`src/rtl/mc_rb_fuse_skew_seq.sv`:
```
// Fuse skew-write sequencer: on a fuse capture, sweeps addresses 1..last on
// every enabled channel in ascending order, then pulses done.
module mc_rb_fuse_skew_seq #(
  parameter int ADDR_W = 5,
  parameter int NUM_CH = 2,
  localparam int CH_W  = (NUM_CH > 1) ? $clog2(NUM_CH) : 1
) (
  input  logic              mc_rb_ef1_sclk_i,
  input  logic              gctl_rclk_orst_n_i,
  input  logic              mc_rb_ef1_svld_i,
  input  logic              mc_rb_fuse_vld_i,
  input  logic [ADDR_W-1:0] cfg_last_addr_i,
  input  logic [NUM_CH-1:0] cfg_ch_en_i,
  output logic [ADDR_W-1:0] skew_addr_cntr_o,
  output logic [CH_W-1:0]   skew_ch_o,
  output logic              skew_wr_en_o,
  output logic              skew_busy_o,
  output logic              skew_done_o,
  output logic              skew_ovr_err_o
);

  typedef enum logic {IDLE, SWEEP} state_e;

  state_e            state_q, state_d;
  logic              fuse_vld_q, capture;
  logic [ADDR_W-1:0] last_q, last_d, addr_d;
  logic [NUM_CH-1:0] en_q, en_d;
  logic [CH_W-1:0]   ch_d, first_ch, nxt_ch;
  logic              has_nxt, wr_en_d, busy_d, done_d, ovr_d;

  assign capture = ~mc_rb_ef1_svld_i & fuse_vld_q;

  // First channel comes from the live mask (used only at sweep start);
  // the advance search uses the mask latched for the in-flight sweep.
  always_comb begin
    first_ch = '0;
    nxt_ch   = '0;
    has_nxt  = 1'b0;
    for (int i = NUM_CH-1; i >= 0; i--) begin
      if (cfg_ch_en_i[i]) first_ch = CH_W'(i);
      if (en_q[i] && (CH_W'(i) > skew_ch_o)) begin
        nxt_ch  = CH_W'(i);
        has_nxt = 1'b1;
      end
    end
  end

  always_comb begin
    state_d = state_q;
    last_d  = last_q;
    en_d    = en_q;
    addr_d  = '0;
    ch_d    = '0;
    wr_en_d = 1'b0;
    busy_d  = 1'b0;
    done_d  = 1'b0;
    ovr_d   = skew_ovr_err_o;
    unique case (state_q)
      IDLE: begin
        if (capture) begin
          if ((cfg_ch_en_i != '0) && (cfg_last_addr_i != '0)) begin
            state_d = SWEEP;
            last_d  = cfg_last_addr_i;
            en_d    = cfg_ch_en_i;
            addr_d  = ADDR_W'(1);
            ch_d    = first_ch;
            wr_en_d = 1'b1;
            busy_d  = 1'b1;
          end else begin
            done_d  = 1'b1;
          end
        end
      end
      SWEEP: begin
        if (capture) ovr_d = 1'b1;
        wr_en_d = 1'b1;
        busy_d  = 1'b1;
        if (skew_addr_cntr_o != last_q) begin
          addr_d = skew_addr_cntr_o + ADDR_W'(1);
          ch_d   = skew_ch_o;
        end else if (has_nxt) begin
          addr_d = ADDR_W'(1);
          ch_d   = nxt_ch;
        end else begin
          state_d = IDLE;
          wr_en_d = 1'b0;
          busy_d  = 1'b0;
          done_d  = 1'b1;
        end
      end
      default: state_d = IDLE;
    endcase
  end

  always_ff @(posedge mc_rb_ef1_sclk_i or negedge gctl_rclk_orst_n_i) begin
    if (!gctl_rclk_orst_n_i) begin
      fuse_vld_q       <= 1'b0;
      state_q          <= IDLE;
      last_q           <= '0;
      en_q             <= '0;
      skew_addr_cntr_o <= '0;
      skew_ch_o        <= '0;
      skew_wr_en_o     <= 1'b0;
      skew_busy_o      <= 1'b0;
      skew_done_o      <= 1'b0;
      skew_ovr_err_o   <= 1'b0;
    end else begin
      fuse_vld_q       <= mc_rb_fuse_vld_i;
      state_q          <= state_d;
      last_q           <= last_d;
      en_q             <= en_d;
      skew_addr_cntr_o <= addr_d;
      skew_ch_o        <= ch_d;
      skew_wr_en_o     <= wr_en_d;
      skew_busy_o      <= busy_d;
      skew_done_o      <= done_d;
      skew_ovr_err_o   <= ovr_d;
    end
  end

endmodule
```
`config.mk`:
```
export PLATFORM = asap7
export DESIGN_NAME = mc_rb_fuse_skew_seq
export DESIGN_NICKNAME = d
export VERILOG_FILES = /design/src/rtl/mc_rb_fuse_skew_seq.sv
export SDC_FILE = /design/constraint.sdc
export NUM_CORES = 1
export LEC_CHECK = 0
export BUFFER_PORTS_ARGS = -buffer_cell BUFx3_ASAP7_75t_R
export CORE_UTILIZATION = 57
export CORNER = TC
export DETAILED_ROUTE_END_ITERATION = 6
export PLACE_DENSITY = 0.81
export SLEW_MARGIN = 20
export SYNTH_ARGS = -nofsm -noshare
export SYNTH_HDL_FRONTEND = slang
export SYNTH_SLANG_ARGS = --single-unit
```
`constraint.sdc`:
```
# times in ps, capacitances in fF
create_clock -name mc_rb_ef1_sclk_i -period 430 [get_ports mc_rb_ef1_sclk_i]
set_input_delay 107.5 -clock mc_rb_ef1_sclk_i [delete_from_list [all_inputs] [get_ports mc_rb_ef1_sclk_i]]
set_output_delay 107.5 -clock mc_rb_ef1_sclk_i [all_outputs]
set_load 2 [all_outputs]
```
[Yosys cells after proc, flatten, opt, wreduce, memory -nomap -nowiden]
Index checks and enable logic that the tools add are counted.
Operators by class
  $add $sub $neg: 1
  $mul: 0
  divide/modulo/power cells: 0
  order comparisons: 1
  eq/ne operators: 2
  shifts and indexed selects: 0
  mux-type cells: 22
  bitwise logic cells: 3
  reduce and logical (&&, ||, !) cells: 6
Operators with widths (number)
  2-to-1 mux 1 bit: 17
  case mux 5 bit (2 select lines): 1
  case mux 1 bit (2 select lines): 3
  adder 5 x 1 -> 5 bit (second input constant): 1
  2-to-1 mux 5 bit: 1
  != test 5 bit: 1
  nonzero test 5 bit: 1
  AND reduction 3 bit: 1
  logical AND 1 bit: 2
  != test 2 bit (second input constant): 1
  inverter 1 bit: 2
  AND reduction 2 bit: 1
  nonzero test 2 bit: 1
  bitwise AND 1 bit: 1
  > comparator 1 bit (first input constant): 1
Word-level totals
  bits in registers: 17
  latch bits: 0
  bits in writable memories: 0
  bits in read-only memories: 0
  input bits: 11
  logic and storage cells: 43
  memories kept: 0

[Logic depth before layout (Yosys ltp)]
Gate-level depths: netlist (run 1).
  depth in word-level cells: 6
  mapped depth: 6
  gate-level depth less buffers: 4

[Worst setup path before layout (run 1)]
OpenSTA, ideal clock, no wires.
  path type: in2reg
  start point: input cfg_last_addr_i[4]
  end point: register last_q[0]
  setup time: 18.8 ps
  data arrival time: 245.8 ps
  setup slack: 165.4 ps
  stages: 6
  buffers on the path: 2
  cells stage by stage: OR5x1 > AND4x2 > BUFx6f > BUFx12f > NAND2x1 > OA21x2
Between the ends
  cells in the longest elaborated chain, start to end: 3
Ends and longest elaborated chain
  start: declaration: RTL line 12  | input logic [ADDR_W-1:0] cfg_last_addr_i,
  nonzero test 5 bit: RTL line 61  | if ((cfg_ch_en_i != '0) && (cfg_last_addr_i != '0)) begin
  logical AND 1 bit: RTL line 61
  AND reduction 3 bit (no line)
  end signal: assignment: RTL line 110  | last_q <= last_d;
  end: declaration: RTL line 26  | logic [ADDR_W-1:0] last_q, last_d, addr_d;
No other way between the ends.
A chain may end at the register's enable or synchronous reset.

==> flow_summary.ini, run 1 <==
[worst_setup_path]
cp.required_ps = 323
worst-path-buf-inv = 2
crit_path_end_kind = primary output
crit_chain = INVx1 -> BUFx3
start_kind = flip-flop
worstSetupPathType = flip-flop to primary output
path_max_fanout = 6
slowest_delay_ps = 88
arrival_ps = 185
path_delay_family = flip-flops
slowest_stage = DFFASRHQNx1

[global_routing]
grt_pass1_vias = 769
grt_pass1_wl_um = 323
overflow = 0
grt.total_usage_pct = 6.03
grt_max_degree = 17

[floorplan]
dieArea_um2 = 43.5
fp.dieH_um = 6.59
core_um2 = 19.6
start_util_pct = 61.4
ios = 21
dieWidth_um = 6.59
num_rows = 16

[cells_and_area]
antennaDiodeCount = 0
post-route-util_pct = 77.6
synthToLayoutAreaGrowth_pct = 26.4
fillers = 98
drive_gt1_share_pct = 38.9
nets = 125

[detailed_routing]
vias_per_cell = 5.25
wl_per_cell_um = 1.30
drt-total-wl_um = 189
num_vias = 761
drt_iter0_drc = 19
drc = 0
drtAntennaViolNets = 0
drtPass1Iterations = 2

[clock_network]
clock_latency_ps = 44
cts.path.max_buffers = 2
clkSinkCount = 16
tritoncts = built
cts_setup_buffers = 0
cts_resized = 0
cts_hold_buf = 0
root_buffer = BUFx2
cts_max_level = 1
numCtsBuffers = 3
path_clk_slew_ps = 29

[synth]
ys_top_cells_by_area = DFFASRHQNx1 (50%), XNOR2x2 (8.0%), AO21x1 (5.8%)
synth-main-ff-cell = DFFASRHQNx1
ys_types = 22
postSynthCellCount = 78
syn_area_um2 = 12.0
postSynth.asyncResetShare_pct = 100
ys_warn_count = 1
ys_seq_area_share_pct = 50.4
yosys.area.top_type = DFFASRHQNx1
avgSynthCellArea_um2 = 0.154
synth_top_area_share_pct = 50.4
synth_seq_cells = 16
synthTopCellsByCount = DFFASRHQNx1 (16), INVx1 (12), AO21x1 (8), NOR2x1 (7), XNOR2x2 (6)
synth_most_common_cell = DFFASRHQNx1

[flow_run]
drv_cap = 0

[power]
power_w = 0.000211
comb_power_share_pct = 47.4
max-vdd-ir-drop_uv = 4710
p_switching_w = 0.0000710
p_sw_share_pct = 33.7
clockPowerShare_pct = 13.7
power_density_nw_per_um2 = 13900
seqPwrFrac_pct = 38.9
intPower_w = 0.000140
power.leakage_nw = 10.2

[sta]
drv_slew = 0
setup_viol = 0
period_needed_ps = 292
setup_tns_ps = 0
max_freq_mhz = 3420
timing.final.crit_share_pct = 67.9
rsz0062_at_grt = no
slew_headroom_pct = 79.2
tightest_slew_ps = 66.5
finalHoldViolations = 0
holdWs_ps = 55.4
skew_ps = 4.06

[placement]
dp_hpwl_um = 151
place_congestion = 0.501
io_buffers = 20

[hold_path]
hp-class = primary input to asynchronous set/reset pin

[run_status]
status = completed
[final timing paths]
path	start	endpoint	slack, ps	cells past startpoint
min reg2reg	skew_ovr_err_o	skew_ovr_err_o	69	2
max in group asynchronous	gctl_rclk_orst_n_i	skew_addr_cntr_o[1]	354	1
max	state_q	skew_busy_o	138	2
min	gctl_rclk_orst_n_i	last_q[2]	55	1
min in group mc_rb_ef1_sclk_i	mc_rb_fuse_vld_i	fuse_vld_q	59	1
max reg2reg	state_q	skew_ch_o	202	3
[sequential cells by signal (all words and copies together), names as in the netlist]
register / cells
skew_ovr_err_o: 1
last_q: 5
fuse_vld_q: 1
en_q: 1
skew_done_o: 1
skew_ch_o: 1
state_q: 1
skew_addr_cntr_o: 5
[per-layer routing]
layer / wire, µm / track usage, % / vias to the layer above / share of wire (%)
M4: 21 / 3.56 / 15 / 11
M5: 7 / 2.54 / 0 / 3.7
M2: 66 / 11.5 / 408 / 35
M6: 0 / 0 / 0 / 0
M1: - / - / 296 / -
M7: 0 / 0 / - / 0
M3: 93 / 12.1 / 42 / 49
[layout make-up]
| cell class | instances | area [µm²] | share of cell area, % |
|---|---|---|---|
| Sequential cell | 16 | 6.07 | 39.9 |
| Multi-Input combinational cell | 45 | 4.84 | 31.8 |
| Tie cell | 16 | 0.700 | 4.60 |
| Timing Repair Buffer | 20 | 1.75 | 11.5 |
| Inverter | 12 | 0.525 | 3.45 |
| Clock buffer | 4 | 0.394 | 2.59 |
| Tap cell | 32 | 0.933 | 6.14 |
[logic make-up (layout without fill, tap and decap cells)]
group	Yosys count	in the layout	synth area share, %
flip-flops	16	16	50.4
buffers and inverters	16	36	8.97
AND/OR/NAND/NOR	25	25	20.6
other	1	16	0.364
XOR/XNOR	7	7	9.33
AO/OA/AOI/OAI	13	13	10.3
[through the flow]
stage                     setup slack, ps  cells  area [µm²]
after floorplan                       165     93        12.7
after global placement                153    141        14.8
after detailed placement              150    141        14.8
after CTS                             138    145        15.2
after global routing                  129    145        15.2
final                                 138    145        15.2
[power by group through the flow]
stage	sequential, W	combinational, W	clock (W)
floorplan	0.0000784	0.0000853	0
global route	0.0000830	0.000104	0.0000311
detailed placement	0.0000833	0.000100	0
CTS	0.0000819	0.000100	0.0000290
global placement	0.0000833	0.0000990	0
finish	0.0000818	0.0000998	0.0000289
[cell usage in the layout, fill, tap and decap left out]
cell         instances
BUFx2                3
OR5x1                1
BUFx8                1
OR2x2                5
OR2x4                1
NAND2x1              2
AND3x1               3
INVx1               12
DFFASRHQNx1         16
AO21x1               8
AND4x2               1
XNOR2x2              6
AOI21x1              2
XOR2x2               1
BUFx3               20
AND2x2               2
NOR2x1               7
TIEHIx1             16
OR3x1                2
AND5x2               1
OA21x2               2
AO21x2               1
Note: power is estimated with default switching activity, not from simulation.
==> inputs of run 2 (changes only) <==
CORE_UTILIZATION = 48   (was 57)
PLACE_DENSITY = 0.73   (was 0.81)
clock period = 250 ps   (was 430 ps; I/O delays follow)
==> flow_summary.ini, run 2 (synthesis gave the netlist of run 1 again) <==
[cells_and_area]
top_regs = last_q (5), skew_addr_cntr_o (5)
fillers = 155
drive_gt1_share_pct = 39.5
synthToLayoutAreaGrowth_pct = 28.1
final_cell_mix = BUFx3 (21), DFFASRHQNx1 (16), TIEHIx1 (16)
antennaDiodeCount = 0
nets = 126
mostFrequentLayoutCell = BUFx3
fin_area_um2 = 15.4

[clock_network]
root_buffer = BUFx2
numCtsBuffers = 3
clkSinkCount = 16
cts_resized = 0
tritoncts = built
cts.path.max_buffers = 2
cts_max_level = 1
path_clk_slew_ps = 28
cts_hold_buf = 0
clock_latency_ps = 43
cts_setup_buffers = 0

[worst_setup_path]
cp.required_ps = 188
arrival_ps = 177
slowest_delay_ps = 66
start_kind = flip-flop
crit_chain = BUFx3 -> INVx1 -> BUFx3
worstSetupPathType = flip-flop to primary output
path_max_fanout = 5
crit_path_end_kind = primary output
worst-path-buf-inv = 3
slowest_stage = DFFASRHQNx1
path_delay_family = buffers and inverters
cp_common_cell = BUFx3

[detailed_routing]
drt-total-wl_um = 181
drtPass1Iterations = 2
drtAntennaViolNets = 0
m4WireLength_um = 13
vias_per_cell = 4.99
num_vias = 749
wl_m2_um = 73
wl_m3_um = 86
drc = 0
wl_per_cell_um = 1.21
drt_iter0_drc = 15

[placement]
place_congestion = 0.478
place_area_um2 = 15.0
io_buffers = 20
dp_hpwl_um = 148

[sta]
skew_ps = 3.69
rsz0062_at_grt = no
setup_viol = 0
timing.final.crit_share_pct = 95.9
period_needed_ps = 240
slew_headroom_pct = 79.2
setup_tns_ps = 0
max_freq_mhz = 4170
drv_slew = 0
finalHoldViolations = 0
tightest_slew_ps = 66.5

[power]
power.leakage_nw = 10.3
power_density_nw_per_um2 = 23700
max-vdd-ir-drop_uv = 9330

[hold_path]
hp-class = primary input to asynchronous set/reset pin

[floorplan]
start_util_pct = 49.8
fp.dieH_um = 7.01
core_um2 = 24.1
dieArea_um2 = 49.1
dieWidth_um = 7.01
num_rows = 18
ios = 21

[global_routing]
grt_pass1_wl_um = 331
grt_max_degree = 17
grt_pass1_vias = 771
grt.total_usage_pct = 5.23
overflow = 0

[run_status]
status = completed

[flow_run]
drv_cap = 0
[run 2: cell count changes in the layout (fill, tap and decap cells not counted)]
cell   before  now
BUFx3      20   21
[run 2: area by class of cell]
class / instances / area (µm²) / area share, %
sequential: 16 / 6.07 / 39.4
timing repair buffer: 21 / 1.84 / 11.9
tie: 16 / 0.700 / 4.54
inverter: 12 / 0.525 / 3.41
clock buffer: 4 / 0.394 / 2.55
tap: 36 / 1.05 / 6.81
multi-input combinational: 45 / 4.84 / 31.4
[run 2: path summary, 6_finish.rpt]
| path | start | end | slack [ps] | cells past startpoint |
|---|---|---|---|---|
| worst min register to register | skew_ovr_err_o | skew_ovr_err_o | 67 | 2 |
| max in group asynchronous | gctl_rclk_orst_n_i | last_q[4] | 218 | 1 |
| worst max-delay path | state_q | skew_wr_en_o | 10 | 3 |
| worst min-delay path | gctl_rclk_orst_n_i | skew_addr_cntr_o[1] | 12 | 1 |
| min in group mc_rb_ef1_sclk_i | mc_rb_fuse_vld_i | fuse_vld_q | 14 | 1 |
| worst max register to register | skew_addr_cntr_o[0] | state_q | 26 | 4 |
[run 2: through the flow]
stage	worst slack [ps]	util [%]	hold WS [ps]	total power, W	cells
after floorplan	30.4	-	41.3	0.000282	93
after global placement	17.8	62.2	65.5	0.000317	146
after detailed placement	16.1	62.2	65.7	0.000319	146
after CTS	9.16	63.8	12.4	0.000367	150
after global routing	2.11	63.8	9.63	0.000379	150
final	10.2	63.8	11.7	0.000365	150
[run 2: layer usage]
layer	part of all wire, %	vias up	GRT usage, %
M1	-	298	-
M7	0	-	0
M4	7.2	13	2.44
M2	40	402	11.8
M3	48	36	9.63
M5	3.9	0	1.98
M6	0	0	0
[run 2: where the power goes]
| part | internal (W) | switching [W] |
|---|---|---|
| Clock | 0.0000257 | 0.0000233 |
| Sequential | 0.000111 | 0.0000252 |
| Combinational | 0.000106 | 0.0000735 |
| Total | 0.000243 | 0.000122 |
==> inputs of run 3 (changes only) <==
==> constraint.sdc (replaced) <==
# times in ps, capacitances in fF
create_clock -name mc_rb_ef1_sclk_i -period 250 [get_ports mc_rb_ef1_sclk_i]
set_input_delay 50 -clock mc_rb_ef1_sclk_i [delete_from_list [all_inputs] [get_ports mc_rb_ef1_sclk_i]]
set_output_delay 50 -clock mc_rb_ef1_sclk_i [all_outputs]
set_load 2 [all_outputs]
==> flow_summary.ini, run 3 (synthesis gave the netlist of run 1 again) <==
[clock_network]
cts_resized = 0
cts_setup_buffers = 0
clock_latency_ps = 43
cts_hold_buf = 0
numCtsBuffers = 3
clkSinkCount = 16
cts_max_level = 1
cts.path.max_buffers = 2
root_buffer = BUFx2
tritoncts = built
path_clk_slew_ps = 27

[detailed_routing]
drt_iter0_drc = 13
num_vias = 753
vias_per_cell = 4.99
drt-total-wl_um = 181
drtPass1Iterations = 2
drc = 0
drtAntennaViolNets = 0
wl_per_cell_um = 1.20

[global_routing]
overflow = 0
grt.total_usage_pct = 5.24
grt_max_degree = 17
grt_pass1_vias = 765
grt_pass1_wl_um = 322

[sta]
finalHoldViolations = 0
drv_slew = 0
period_needed_ps = 225
tightest_slew_ps = 66.6
rsz0062_at_grt = no
slew_headroom_pct = 79.2
timing.final.crit_share_pct = 89.9
skew_ps = 3.67
setup_viol = 0
setup_tns_ps = 0
max_freq_mhz = 4450

[cells_and_area]
register_area_um2 = 6.07
fillers = 150
nets = 128
fin_area_um2 = 15.4
mostFrequentLayoutCell = BUFx3
synthToLayoutAreaGrowth_pct = 27.9
multi_input_area_um2 = 4.84
antennaDiodeCount = 0
top_regs = last_q (5), skew_addr_cntr_o (5)
final_cell_mix = BUFx3 (21), DFFASRHQNx1 (16), TIEHIx1 (16)
drive_gt1_share_pct = 40.0

[placement]
place_congestion = 0.475
place_area_um2 = 15.0
io_buffers = 20
dp_hpwl_um = 145

[worst_setup_path]
slowest_stage = DFFASRHQNx1
cp.required_ps = 200
crit_chain = BUFx3 -> INVx1 -> BUFx3
arrival_ps = 175
slowest_delay_ps = 64
worstSetupPathType = flip-flop to primary output
cp_common_cell = BUFx3
path_max_fanout = 5
start_kind = flip-flop
crit_path_end_kind = primary output

[floorplan]
ios = 21
fp.dieH_um = 7.01
start_util_pct = 49.8
dieWidth_um = 7.01
dieArea_um2 = 49.1
num_rows = 18
core_um2 = 24.1

[power]
power_density_nw_per_um2 = 22700
power.leakage_nw = 10.2
max-vdd-ir-drop_uv = 9230

[flow_run]
drv_cap = 0

[hold_path]
hp-class = primary input to asynchronous set/reset pin

[run_status]
status = completed
==> run 3: cell count changes in the layout (fill, tap and decap cells not counted) <==
cell / delta
BUFx2: +2
BUFx8: -1
==> run 3: worst max-delay path, delay by kind of cell (launching register included) <==
family / cells / cell delay [ps]
flops: 1 / 64
buf+inv: 3 / 67
==> run 3: worst paths after layout <==
kind,startpoint,cells past startpoint,end,slack [ps]
min in group mc_rb_ef1_sclk_i,mc_rb_fuse_vld_i,2,fuse_vld_q,19
max in group asynchronous,gctl_rclk_orst_n_i,2,last_q[2],214
min reg2reg,skew_ovr_err_o,2,skew_ovr_err_o,67
max reg2reg,skew_addr_cntr_o[0],4,state_q,27
max,state_q,3,skew_wr_en_o,25
min,gctl_rclk_orst_n_i,2,skew_done_o,16
==> run 3: layer usage <==
layer | GRT usage (%) | wire length (µm)
M6 | 0 | 0
M3 | 9.96 | 84
M7 | 0 | 0
M2 | 11.1 | 71
M4 | 2.36 | 16
M5 | 2.50 | 9
==> run 3: power by group <==
group	internal [W]	leakage [nW]	total [W]	switching (W)
Clock	0.0000125	0.205	0.0000345	0.0000220
Combinational	0.000106	7.22	0.000179	0.0000727
Sequential	0.000111	2.74	0.000136	0.0000248
==> run 3: stage by stage <==
step | instances | power [W] | hold slack [ps] | setup WS (ps) | utilization [%]
after global routing | 151 | 0.000365 | 15.3 | 17.3 | 63.7
after global placement | 146 | 0.000317 | 53.3 | 30.1 | 62.2
after detailed placement | 146 | 0.000318 | 53.5 | 28.0 | 62.2
after floorplan | 93 | 0.000282 | 28.8 | 37.7 | -
after CTS | 149 | 0.000351 | 1.27 | 24.9 | 63.1
final | 151 | 0.000350 | 16.2 | 25.4 | 63.7
==> run 3: area by class of cell <==
cell class	count	share of cell area, %
Clock buffer	3	1.42
Timing Repair Buffer	23	12.9
Sequential cell	16	39.4
Multi-Input combinational cell	45	31.5
Tap cell	36	6.82
Tie cell	16	4.55
Inverter	12	3.41
